### src/rtl/fifo_reader_pkg.sv
// fifo_reader_pkg: shared types and constants for the FIFO read-side stream adapter.
// Optional build macro FIFO_READER_STATS_EN (used in fifo_reader.sv) sizes its counter with STAT_WIDTH.
package fifo_reader_pkg;

   typedef enum logic [1:0] {
      OCC_EMPTY = 2'd0,
      OCC_ONE   = 2'd1,
      OCC_TWO   = 2'd2
   } occ_t;

   localparam int BUF_DEPTH  = 2;
   localparam int STAT_WIDTH = 32;

endpackage

### src/rtl/fifo_reader_buf.sv
// fifo_reader_buf: 2-entry circular output buffer with push/pop, head data and occupancy.
// Not affected by FIFO_READER_STATS_EN.
module fifo_reader_buf
   import fifo_reader_pkg::*;
#(
   parameter int WORD_WIDTH = 8
) (
   input  logic                  clk,
   input  logic                  reset_n,
   input  logic                  push,
   input  logic [WORD_WIDTH-1:0] push_data,
   input  logic                  pop,
   output occ_t                  occ,
   output logic [WORD_WIDTH-1:0] head_data
);

   logic [WORD_WIDTH-1:0] mem [BUF_DEPTH];
   logic                  head;
   logic                  tail;
   occ_t                  occ_next;

   // Occupancy moves only when exactly one of push/pop happens.
   always_comb begin
      occ_next = occ;
      case ({push, pop})
         2'b10:   occ_next = occ_t'(occ + 2'd1);
         2'b01:   occ_next = occ_t'(occ - 2'd1);
         default: occ_next = occ;
      endcase
   end

   // Storage and pointers; reset clears contents so the head reads as zero.
   always_ff @(posedge clk) begin
      if (!reset_n) begin
         occ    <= OCC_EMPTY;
         head   <= 1'b0;
         tail   <= 1'b0;
         mem[0] <= '0;
         mem[1] <= '0;
      end else begin
         occ <= occ_next;
         if (push) begin
            mem[tail] <= push_data;
            tail      <= ~tail;
         end
         if (pop) begin
            head <= ~head;
         end
      end
   end

   assign head_data = mem[head];

   // Read issue keeps occ + inflight <= 2, so a landing word never meets a full buffer.
   a_no_push_when_full : assert property (@(posedge clk) disable iff (!reset_n)
      !(push && (occ == OCC_TWO)));

endmodule

### src/rtl/fifo_reader.sv
// fifo_reader: turns a 1-cycle-latency FIFO read port into a valid/ready stream,
// prefetching into a 2-entry buffer for full throughput under backpressure.
// Build macro FIFO_READER_STATS_EN adds o_word_count (saturating count of accepted words).
module fifo_reader
   import fifo_reader_pkg::*;
#(
   parameter int WORD_WIDTH = 8
) (
   input  logic                  clk,
   input  logic                  reset_n,
   input  logic                  i_en,
   output logic                  o_fifo_r_en,
   input  logic [WORD_WIDTH-1:0] i_fifo_r_data,
   input  logic                  i_fifo_empty,
   output logic                  o_valid,
   output logic [WORD_WIDTH-1:0] o_data,
   input  logic                  i_ready,
   output logic                  o_idle
`ifdef FIFO_READER_STATS_EN
   ,
   output logic [STAT_WIDTH-1:0] o_word_count
`endif
);

   // The buffer is built with 1-bit pointers; any other depth is a configuration error.
   if (BUF_DEPTH != 2) begin : g_bad_depth
      $error("fifo_reader: BUF_DEPTH must be 2");
   end

   logic       inflight;
   logic       pop;
   occ_t       occ;
   logic [1:0] occ_after;

   assign pop = o_valid && i_ready;

   // Slots committed after this edge: held words plus the landing word minus the departing one.
   assign occ_after = 2'(occ) + {1'b0, inflight} - {1'b0, pop};

   // Reset gates the read so no FIFO word is consumed while state is being cleared.
   assign o_fifo_r_en = reset_n && i_en && !i_fifo_empty && (occ_after < 2'd2);

   // A read issued this cycle returns data next cycle.
   always_ff @(posedge clk) begin
      if (!reset_n) begin
         inflight <= 1'b0;
      end else begin
         inflight <= o_fifo_r_en;
      end
   end

   fifo_reader_buf #(
      .WORD_WIDTH (WORD_WIDTH)
   ) u_buf (
      .clk       (clk),
      .reset_n   (reset_n),
      .push      (inflight),
      .push_data (i_fifo_r_data),
      .pop       (pop),
      .occ       (occ),
      .head_data (o_data)
   );

   assign o_valid = (occ != OCC_EMPTY);
   assign o_idle  = (occ == OCC_EMPTY) && !inflight;

`ifdef FIFO_READER_STATS_EN
   logic [STAT_WIDTH-1:0] word_count;

   // Count accepted words, holding at the maximum value.
   always_ff @(posedge clk) begin
      if (!reset_n) begin
         word_count <= '0;
      end else if (pop && (word_count != '1)) begin
         word_count <= word_count + 1'b1;
      end
   end

   assign o_word_count = word_count;
`endif

endmodule

### config.mk
export PLATFORM = ihp-sg13g2
export DESIGN_NAME = fifo_reader
export DESIGN_NICKNAME = d
export VERILOG_FILES = /design/src/rtl/fifo_reader_pkg.sv /design/src/rtl/fifo_reader_buf.sv /design/src/rtl/fifo_reader.sv
export SDC_FILE = /design/constraint.sdc
export NUM_CORES = 1
export LEC_CHECK = 0
export ABC_AREA = 0
export BUFFER_PORTS_ARGS = -buffer_cell sg13g2_buf_2
export CORE_UTILIZATION = 39
export CTS_BUF_LIST = sg13g2_buf_2 sg13g2_buf_4 sg13g2_buf_8
export CTS_CLUSTER_DIAMETER = 60
export CTS_CLUSTER_SIZE = 5
export DETAILED_ROUTE_END_ITERATION = 16
export GPL_TIMING_DRIVEN = 0
export PLACE_DENSITY = 0.67
export SLEW_MARGIN = 40
export SYNTH_ARGS = -nofsm -noshare
export SYNTH_HDL_FRONTEND = slang
export SYNTH_HIERARCHICAL = 1
export SYNTH_SLANG_ARGS = --single-unit
export TNS_END_PERCENT = 5
### constraint.sdc
create_clock -name clk -period 1.7 [get_ports clk]
set_clock_uncertainty 0.1 [all_clocks]
set_input_delay 0.255 -clock clk [delete_from_list [all_inputs] [get_ports clk]]
set_output_delay 0.255 -clock clk [all_outputs]
set_load 0.05 [all_outputs]
* Word-level counts from Yosys, hierarchy flattened
Memories as Yosys holds them, arrays and structs flattened. A register that Yosys moved wholly into a read port is not among the register bits.
Index checks and enable logic that the tools add are counted.
** Storage, ports and cells
- Register bits after elaboration :: 5
- Bits in writable memories :: 16
- Input bits :: 13
- Output and inout port bits :: 11
- Memories kept :: 1
** Operators by class
- $add $sub $neg :: 4
- Order comparisons :: 1
- Eq/ne operators :: 2
- Multiplexer cells :: 10
- Bitwise operators :: 2
- Reduce and logical (&&, ||, !) cells :: 11
** Memories
- u_buf.mem :: words 2, width 8, rd ports 1, clocked after Yosys merged registers in 1, write ports 2, line fifo_reader_buf.sv:17 : logic [WORD_WIDTH-1:0] mem [BUF_DEPTH];
** Operators with widths (count)
- $mux 1 :: 8
- $mux 8 :: 1
- $reduce_or 8->1 :: 1
- $logic_and 1x1->1 :: 5
- $pmux 2 s2 :: 1
- $reduce_bool 2->1 :: 2
- $add 2x1->2 :: 1
- $add 2x1->2 const B :: 1
- $eq 2x1->1 const B :: 1
- $eq 2x2->1 const B :: 1
- $logic_not 1->1 :: 2
- $logic_not 2->1 :: 1
- $lt 2x2->1 const B :: 1
- $not 1->1 :: 2
- $sub 2x1->2 :: 1
- $sub 2x1->2 const B :: 1

* Logic depth before layout (Yosys ltp)
Gate-level depths: netlist (run 1).
- Word-level depth :: 5
- Depth in mapped cells :: 6
- Depth with buffers taken out :: 6

* Cells and area by module
Netlist (run 1), hierarchy kept.
** Modules (own cells, without submodules)
- fifo_reader_buf :: times used 1, cells an instance 94, area each 1872.4 µm², sequential area each 1028.8 µm²
- fifo_reader :: times used 1, cells an instance 14, area each 176.0 µm², sequential area each 49.0 µm²

* Worst setup path before layout (run 1)
OpenSTA, ideal clock, no wires.
- Kind :: flip-flop to output port
- Start point :: register inflight
- End point :: output port o_fifo_r_en
- Arrival time :: 863 ps
- Path slack :: 482 ps
- Stages on the path, launching flop included :: 4
- Buffers on the path :: 0
- Cell sequence :: dfrbpq_1 -> nor2b_2 -> mux2_1 -> a21oi_1
** On the way
- Longest elaborated chain between the ends :: 4
** Ends and longest elaborated chain
- from (decl) :: line fifo_reader.sv:30 : logic inflight;
- from (signal assigned) :: line fifo_reader.sv:48 : inflight <= o_fifo_r_en;
- $add 2x1->2 :: line fifo_reader.sv:38 : assign occ_after = 2'(occ) + {1'b0, inflight} - {1'b0, pop};
- $sub 2x1->2 :: line fifo_reader.sv:38
- $lt 2x2->1 :: line fifo_reader.sv:41 : assign o_fifo_r_en = reset_n && i_en && !i_fifo_empty && (occ_after < 2'd2);
- $logic_and 1x1->1 :: line fifo_reader.sv:41
- to (decl) :: line fifo_reader.sv:12 : output logic o_fifo_r_en,
No other way between the ends.

* Final worst setup path (run 1)
Ends and elaborated chain as after synthesis.

==> metrics.md, run 1 <==
| Metric | Value |
|---|---|
| Run status | finished clean |
| Clock-pin slew on the worst setup and hold paths | 40 ps |
| Setup Viol. Count Final | 0 |
| Buffers on Ports | 23 |
| Total Wirelength | 3420 µm |
| CP Max Fanout | 6 |
| Tap cell count | 0 |
| Area leader, netlist | dfrbpq_1 |
| Pre-CTS setup slack | 401 ps |
| Post-detail-place hpwl | 2640 µm |
| Largest net degree at the start of global routing | 9 |
| Leak | 0.159 µW |
| RSZ-0062 raised after global routing | no |
| 1st-iter DRT viols | 41 |
| Pwr/cell area | 521 nW/µm² |
| Post-synthesis sequential area ratio | 0.526 |
| Max-slew headroom | 0.896 |
| Area Growth Syn to Fin | 23.1% |
| Core Area | between 4000 and 5000 µm² |
| Gate Count Post-Synth | 108 |
| Nets | roughly 180 |
| H-tree level count | 2 |
| Post-route clock period utilization | 0.800 |
| Most common cell in the netlist | dfrbpq_1 |
| TNS Setup | 0 ps |
| Cells after DPL | about 160 |
| Root buf cell | buf_4 |
| GRT Resource Usage Total | 0.0456 |
| Row Count | 18 |
| Max Buffers Root-to-Sink | 2 |
| Vias post-DR | 834 |
| CTS Buf Count | 5 |
| R2R depth | 5 |
| Synth Register Bits | 22 |
| Syn_area_per_cell | around 19 µm² |
| Max-fanout violation count | 0 |
| Fillcell total | 287 |
| Hold Path Class | input pin to register |
| Synth top area share | 0.526 |
| Slew Limit Fails | 0 |
| Worst EP required | between 1000 and 1500 ps |
| Minimum clock period | 1360 ps |
| Latest clock arrival within the worst-skew pair | around 190 ps |
| Hold Violations, Final | 0 |
| Mapped Area | 2050 µm² |
| GP Congestion | 0.491 |
| Post-layout util | 0.515 |
| WP data arrival | 1010 ps |
| Total power | 1310 µW |
| Ys flop type | dfrbpq_1 |
| Synth area leaders | dfrbpq_1 (53%), mux2_1 (16%), a21oi_1 (4.9%) |
| Resized cells post-CTS | 0 |
| Setup Buffers After CTS | 0 |
| CTS tree | built |
| Antenna violations before repair | 0 |
| Clock sink total | 22 |
| Starting Density | 0.418 |
| Finished Layout Cells | 163 |
| Hold Buf Count CTS | 0 |
| Grt ovf | 0 |
| Worst-Margin Slew | 261 ps |
| DIE AREA | 11600 µm² |
| Antenna viol nets, final | 0 |
| Iteration count of the initial detailed-routing pass | 4 |
| CP startpoint kind | register |
| Top post-synthesis cells by count | dfrbpq_1 (22), mux2_1 (18), a21oi_1 (11), nand2_1 (11), and2_1 (9) |
| DR WL/cell | 21.0 µm |
| Share of cells above drive strength 1 | 0.227 |
| Via-to-Cell Ratio | between 5 and 6 |
| Synth unique cells | 22 |
| Top-Level Pins | 24 |
| Die H | ~110 µm |
| First-pass GRT wire length | 5600 µm |
| Max-cap violations | 0 |
| Diode count | 0 |
| Number of global-route vias before repair | 909 |
| Peak VDD IR | 4.35 mV |
| Setup Crit Path Kind | register to output port |
| Worst setup EP type | output port |
| Max frequency | 735 MHz |
| DRC violations left | 0 |
| Final WS setup | 340 ps |
| YS warnings | 4 |
| Die W | 107 µm |
| Hold path depth | 3 |
==> cells in the final DEF (no fill, tap or decap), drive strengths merged <==
cell and n:
xnor2 3, nor2b 3, dfrbpq 22, a21oi 11, nand2 12, inv 5
nand3 8, buf 39, or2 1, tiehi 22, nor2 5, a22oi 1
nand2b 2, mux2 18, and2 9, nand3b 1, a21o 1
==> metal layers <==
layer | GRT usage | wire, µm
Metal5 | 0 | 0
Metal3 | 0.0646 | 1370
Metal4 | 0 | 19
Metal2 | 0.125 | 2020
==> through the flow <==
step / hold WS (ps) / instance area, µm²
3_5_place_dp: 189 / 2440
4_1_cts: 129 / 2520
3_3_place_gp: 185 / 2400
6_report: 133 / 2520
2_1_floorplan: 174 / 2190
5_1_grt: 128 / 2520
==> path summary, 6_finish.rpt <==
kind	from	end	slack, ps
worst min-delay path	i_en	inflight	130
worst max register to register	inflight	u_buf/occ[1]	540
worst max-delay path	inflight	o_fifo_r_en	340
worst min register to register	u_buf/mem[1][7]	u_buf/mem[1][7]	200
==> where the power goes <==
group / switching (µW) / internal [µW]
registers: 22.7 / 761
clock network: 117 / 112
logic: 167 / 133
==> sequential cells by signal, indices dropped and copies added (netlist names), named ones only <==
register    flops
u_buf/occ       2
u_buf/mem      16
inflight        1
u_buf/head      1
u_buf/tail      1
==> area by class of cell <==
type | instances | area (µm²) | share of cell area
Timing Repair Buffer | 28 | 245 | 0.0971
Buffer | 6 | 88.9 | 0.0353
Clock inverter | 2 | 10.9 | 0.00432
Sequential cell | 22 | 1080 | 0.427
Inverter | 3 | 16.3 | 0.00647
Multi-Input combinational cell | 75 | 851 | 0.337
Tie cell | 22 | 160 | 0.0633
Clock buffer | 5 | 72.6 | 0.0288
==> worst max-delay path, cell delays in order, from the launching register on <==
cell and delay, ps:
dfrbpq_1 260, nor2b_2 150, mux2_1 170, a21oi_1 80
buf_2 160
==> kinds of logic (layout without fill, tap and decap cells) <==
| group | Yosys count | in the layout | synth area share |
|---|---|---|---|
| simple gates | 41 | 41 | 0.174 |
| compound gates | 13 | 13 | 0.0602 |
| flops | 22 | 22 | 0.526 |
| other cells | 2 | 22 | 0.00709 |
| buf+inv | 9 | 44 | 0.0514 |
| xor+xnor | 3 | 3 | 0.0213 |
| mux | 18 | 18 | 0.159 |
Note: power is estimated with default switching activity, not from simulation.
==> run 2: changes to the inputs <==
- clock period: 1.7 -> 1.39 ns (I/O delays scaled with it)
==> run 2 against run 1 <==
Net effect:
- sequential power is 22% higher
- utilization hardly changed
- critical path depth stayed put
- register-to-register slack worse by 260 ps
- cell count stayed put
- first-iteration DRC count is 2.4% higher
- non-clock buffer count stayed put
- setup slack worse by 210 ps
- die area stayed put
- highest routed layer unchanged
==> metrics.md, run 2 (same netlist as run 1, synthesis figures left out) <==
| Metric | Value |
|---|---|
| Run status | finished clean |
| Max-fanout violation count | 0 (unchanged) |
| Total Wirelength | 3430 µm (+0.50%) |
| Starting Density | 0.418 (unchanged) |
| Latest clock arrival within the worst-skew pair | 190 ps (about the same) |
| Most common cell after layout, fill and taps aside | buf_2 |
| Final non-filler cell area | 2520 µm² (about the same) |
| Nets | 176 (unchanged) |
| GRT Resource Usage Total | 0.0456 (unchanged) |
| Diode count | 0 (unchanged) |
| Hold Violations, Final | 0 (unchanged) |
| Gate power share | 0.229 (about the same) |
| NetSw | 378 µW (+23%) |
| Share of cells above drive strength 1 | 0.233 (+0.00613) |
| Die W | 107 µm (unchanged) |
| RSZ-0062 raised after global routing | no |
| DRC violations left | 0 (unchanged) |
| Switching Fraction | 0.235 (+0.00118) |
| Setup Crit Path Kind | register to output port |
| Vias post-DR | 826 (-0.96%) |
| Antenna viol nets, final | 0 (unchanged) |
| CTS Buf Count | 5 (unchanged) |
| Final WS setup | 131 ps (-208 ps) |
| Top-Level Pins | 24 (unchanged) |
| WP data arrival | 950 ps (-60 ps) |
| Worst EP required | 1080 ps (-260 ps) |
| FF+latch area | 1080 µm² (+0.17%) |
| Slew Limit Fails | 0 (unchanged) |
| Flop pwr share | 0.597 (about the same) |
| Setup Viol. Count Final | 0 (unchanged) |
| Clock sink total | 22 (unchanged) |
| Internal power | 1230 µW (+22%) |
| DR WL/cell | 21.1 µm (+0.50%) |
| 1st-iter DRT viols | 42 (+2.4%) |
| Area Growth Syn to Fin | 23.2% (about the same) |
| Max frequency | 795 MHz |
| Area of the multi-input gates | 851 µm² (unchanged) |
| Largest Register | u_buf/mem |
| Post-detail-place hpwl | 2640 µm (unchanged) |
| Tap cell count | 0 (unchanged) |
| Pre-CTS setup slack | 137 ps (-264 ps) |
| Die H | 107 µm (unchanged) |
| Pwr/cell area | 637 nW/µm² (+22%) |
| Most frequent cells in the layout | buf_2 (26), tiehi (22), dfrbpq_1 (21) |
| CTS tree | built |
| Largest regs | u_buf/mem: 16 flops, u_buf/occ: 2 flops |
| Core Area | 4900 µm² (unchanged) |
| Iteration count of the initial detailed-routing pass | 3 (-1) |
| Worst-Margin Slew | 257 ps (-3.39 ps) |
| Clock-pin slew on the worst setup and hold paths | 40 ps (about the same) |
| Root buf cell | buf_4 |
| TNS Setup | 0 ps (unchanged) |
| Largest net degree at the start of global routing | 9 (unchanged) |
| Max reg flops | 16 (unchanged) |
| Buffers on Ports | 23 (unchanged) |
| Peak VDD IR | 5.33 mV (+23%) |
| Post-layout util | 0.515 (about the same) |
| Max Buffers Root-to-Sink | 2 (unchanged) |
| Post-route clock period utilization | 0.905 |
| DP Area | 2440 µm² (unchanged) |
| DIE AREA | 11600 µm² (unchanged) |
| Clock network power share | 0.174 (about the same) |
| CP Max Fanout | 6 (unchanged) |
| Leak | 0.159 µW (about the same) |
| Max-slew headroom | 0.897 (+0.00135) |
| H-tree level count | 2 (unchanged) |
| Row Count | 18 (unchanged) |
| Minimum clock period | 1260 ps |
| CP startpoint kind | register |
| Via-to-Cell Ratio | 5.07 (-0.96%) |
| Hold Path Class | input pin to register |
| Worst setup EP type | output port |
| Number of global-route vias before repair | 909 (unchanged) |
| Grt ovf | 0 (unchanged) |
| Fillcell total | 287 (unchanged) |
| Max-cap violations | 0 (unchanged) |
| GP Congestion | 0.491 (unchanged) |
| Antenna violations before repair | 0 (unchanged) |
| First-pass GRT wire length | 5600 µm (unchanged) |
| WHS | 86.1 ps (-46.7 ps) |
==> run 2: final cells by class <==
cell class              count  area share
clock inverters             2     0.00431
clock buffers               5      0.0288
multi-input cells          75       0.337
plain buffers               6      0.0352
inverters                   3     0.00647
tie cells                  22      0.0633
repair buffers             28      0.0971
flip-flops and latches     22       0.428
==> run 2: repair_timing <==
action	4_1_cts	5_1_grt
hold buffers	0	0
setup buffers	0	0
gates resized for setup	0	1
endpoints found under the setup margin	0	1
==> run 2: stage by stage <==
stage	instances	total power, µW
after floorplan	128	1250
after global placement	151	1330
after detailed placement	156	1340
after CTS	163	1620
after global routing	163	1680
final	163	1610
==> run 2: worst paths after layout <==
path	startpoint	to	slack (ps)	cells after the start
max	inflight	o_fifo_r_en	130	4
min reg2reg	u_buf/mem[1][7]	u_buf/mem[1][7]	200	2
max reg2reg	inflight	u_buf/occ[1]	280	5
min	i_en	inflight	90	3
==> run 2: critical path, stage by stage (launching register included) <==
cell,delay [ps]
dfrbpq_2,230
nor2b_2,120
mux2_1,170
a21oi_1,80
buf_2,160
==> run 2: metal layers <==
metal,GRT usage,up-vias,wire length [µm]
Metal1,-,463,-
Metal2,0.125,359,2050
Metal3,0.0646,4,1370
Metal4,0,0,9
Metal5,0,-,0
==> run 2: power by group through the flow <==
stage | Sequential (µW) | Combinational, µW | Clock [µW]
floorplan | 962 | 288 | 0
global placement | 969 | 361 | 0
detailed placement | 971 | 369 | 0
CTS | 959 | 370 | 290
global route | 964 | 399 | 312
finish | 960 | 369 | 280
==> run 3: changes to the inputs <==
- CORE_AREA: default -> 18 18 81 84
- CORE_UTILIZATION: 39 -> default
- DIE_AREA: default -> 0 0 99 102
- PLACE_DENSITY: 0.67 -> 0.85
==> run 3 against run 2 <==
Net effect:
- first-iteration DRC count grew 4.8%
- wire length up 3.7%
- cell count unchanged
- sequential power is essentially flat
- critical path type unchanged
- flip-flop and latch count did not move
- total power is 4.4% lower
- global-route usage rose by 0.76 points
- worst hold slack got worse by 15 ps
- design area is 1.1% lower
- register-to-register slack lost 30 ps
- largest power group unchanged
==> metrics.md, run 3 (same netlist as run 1, synthesis figures left out) <==
| Metric | Value |
|---|---|
| Run status | finished clean |
| TNS Setup | 0 ps (unchanged) |
| Pwr/cell area | 616 nW/µm² (-3.3%) |
| Setup Crit Path Kind | register to output port |
| Worst Path Buf+Inv | 1 (unchanged) |
| Iteration count of the initial detailed-routing pass | 6 (+3) |
| CP Max Fanout | 6 (unchanged) |
| GRT Resource Usage Total | 0.0532 (+0.00763) |
| Most common cell after layout, fill and taps aside | buf_2 |
| Top-Level Pins | 24 (unchanged) |
| Worst setup EP type | output port |
| GP Congestion | 0.504 (+2.6%) |
| Area Growth Syn to Fin | 21.9% |
| Largest regs | u_buf/mem: 16 flops, u_buf/occ: 2 flops |
| Hold Path Class | input pin to register |
| Slowest CP cell | dfrbpq_2 |
| Hold Buf Count CTS | 0 (unchanged) |
| WP data arrival | 990 ps (+40 ps) |
| Grt ovf | 0 (unchanged) |
| Max-slew headroom | 0.895 (-0.00244) |
| DR WL/cell | 21.8 µm (+3.7%) |
| CTS Buf Count | 5 (unchanged) |
| GR peak layer | Metal2 |
| Max frequency | 768 MHz (-3.4%) |
| Antenna violations before repair | 0 (unchanged) |
| Total power | 1540 µW (-4.4%) |
| Die H | 102 µm (-5.1%) |
| GR Metal4 Demand/Resource | 0 (unchanged) |
| Share of cells above drive strength 1 | 0.233 (unchanged) |
| Vias post-DR | 844 (+2.2%) |
| Via-to-Cell Ratio | 5.18 (+2.2%) |
| Number of global-route vias before repair | 862 (-5.2%) |
| Max-fanout violation count | 0 (unchanged) |
| Max reg flops | 16 (unchanged) |
| CP max stage delay | 250 ps (+20 ps) |
| Peak VDD IR | 4.88 mV (-8.5%) |
| Core Area | 4010 µm² (-18%) |
| R2R depth | 5 (unchanged) |
| CP endpoint | o_fifo_r_en |
| DIE AREA | 10100 µm² (-13%) |
| H-tree level count | 2 (unchanged) |
| Largest Register | u_buf/mem |
| Clock-pin slew on the worst setup and hold paths | 70 ps (+30 ps) |
| DP Area | 2440 µm² (unchanged) |
| Final non-filler cell area | 2500 µm² (-1.1%) |
| First-pass GRT wire length | 5630 µm (+0.52%) |
| Hold path startpoint | i_en |
| Leak | 0.105 µW (-34%) |
| Critical path depth | 4 (unchanged) |
| Worst-Margin Slew | 263 ps (+6.12 ps) |
| RR Endpoint | u_buf/occ[1] |
| Slew Limit Fails | 0 (unchanged) |
| Crit-path cells | nor2b_2, mux2_1, a21oi_1, buf_2 |
| RSZ-0062 raised after global routing | no |
| Metal2 Track Usage GR | 0.140 (+0.0144) |
| FF+latch area | 1080 µm² (unchanged) |
| RR Startpoint | inflight |
| Die W | 99 µm (-7.9%) |
| Nets | 176 (unchanged) |
| Post-route clock period utilization | 0.937 (+0.0317) |
| GR Layer Usage Metal3 | 0.0792 (+0.0146) |
| CP Launch Point | inflight |
| Max Buffers Root-to-Sink | 2 (unchanged) |
| CP startpoint kind | register |
| Minimum clock period | 1300 ps (+44.0 ps) |
| Row Count | 17 (-1) |
| Largest net degree at the start of global routing | 9 (unchanged) |
| Latest clock arrival within the worst-skew pair | 200 ps (about the same) |
| Antenna viol nets, final | 0 (unchanged) |
| Buffers on Ports | 23 (unchanged) |
| R2R Setup Slk | 250 ps (-30 ps) |
| 1st-iter DRT viols | 44 (+4.8%) |
| Setup Viol. Count Final | 0 (unchanged) |
| Total Wirelength | 3560 µm (+3.7%) |
| Most frequent cells in the layout | buf_2 (31), tiehi (22), dfrbpq_1 (21) |
| Hold Violations, Final | 0 (unchanged) |
| Starting Density | 0.511 (+0.0927) |
| Worst EP required | 1080 ps (about the same) |
| Clock sink total | 22 (unchanged) |
| Area of the multi-input gates | 851 µm² (unchanged) |
| CTS tree | built |
| Root buf cell | buf_2 |
| Tap cell count | 0 (unchanged) |
| Post-detail-place hpwl | 2740 µm (+3.6%) |
| DRC violations left | 0 (unchanged) |
| Family with the most delay on the worst path | flip-flops |
| Pre-CTS setup slack | 115 ps (-22.2 ps) |
| Fillcell total | 218 (-24%) |
| Max-cap violations | 0 (unchanged) |
| Final WS setup | 87.4 ps (-44.0 ps) |
| Diode count | 0 (unchanged) |
==> run 3: worst min-delay path by stage <==
| stage | endpoint | cells past startpoint |
|---|---|---|
| 4_1_cts | inflight | 3 |
| 5_1_grt | inflight | 3 |
| 2_1_floorplan | u_buf/mem[1][2] | 2 |
| 6_report | inflight | 3 |
| 3_5_place_dp | u_buf/mem[1][3] | 2 |
| 3_3_place_gp | u_buf/mem[1][5] | 2 |
==> run 3: area by class of cell <==
class / count / area share
clock buffers: 5 / 0.0182
tie cells: 22 / 0.0640
multi-input cells: 75 / 0.341
plain buffers: 6 / 0.0356
inverters: 3 / 0.00654
flip-flops and latches: 22 / 0.432
clock inverters: 2 / 0.00436
repair buffers: 28 / 0.0981
==> run 3: through the flow <==
step,util,hold slack (ps),cells
after floorplan,-,174,128
after global placement,0.599,183,151
after global routing,0.623,52.5,163
after CTS,0.622,63.6,163
after detailed placement,0.608,188,156
final,0.623,71.0,163
==> run 3: report_power, final <==
| group | internal, µW | total, µW | switching (µW) |
|---|---|---|---|
| Combinational | 163 | 374 | 210 |
| Clock | 76.2 | 208 | 132 |
| Sequential | 926 | 957 | 30.8 |
| Total | 1170 | 1540 | 373 |
==> run 3: metal layers <==
| layer | share of wire | wire, µm | vias up |
|---|---|---|---|
| Metal5 | 0 | 0 | - |
| Metal4 | 0.012 | 44 | 0 |
| Metal3 | 0.42 | 1510 | 14 |
| Metal2 | 0.56 | 2010 | 367 |
| Metal1 | - | - | 463 |
==> run 3: timing repair <==
action                     4_1_cts  5_1_grt
setup buffers                    0        0
setup endpoints to repair        0        1
gates resized for setup          0        1
==> run 3: worst reg2reg max path, stage delays in order (launching register included) <==
cell	delay [ps]
dfrbpq_2	250
buf_8	90
buf_1	180
inv_1	120
a22oi_1	110
mux2_1	180
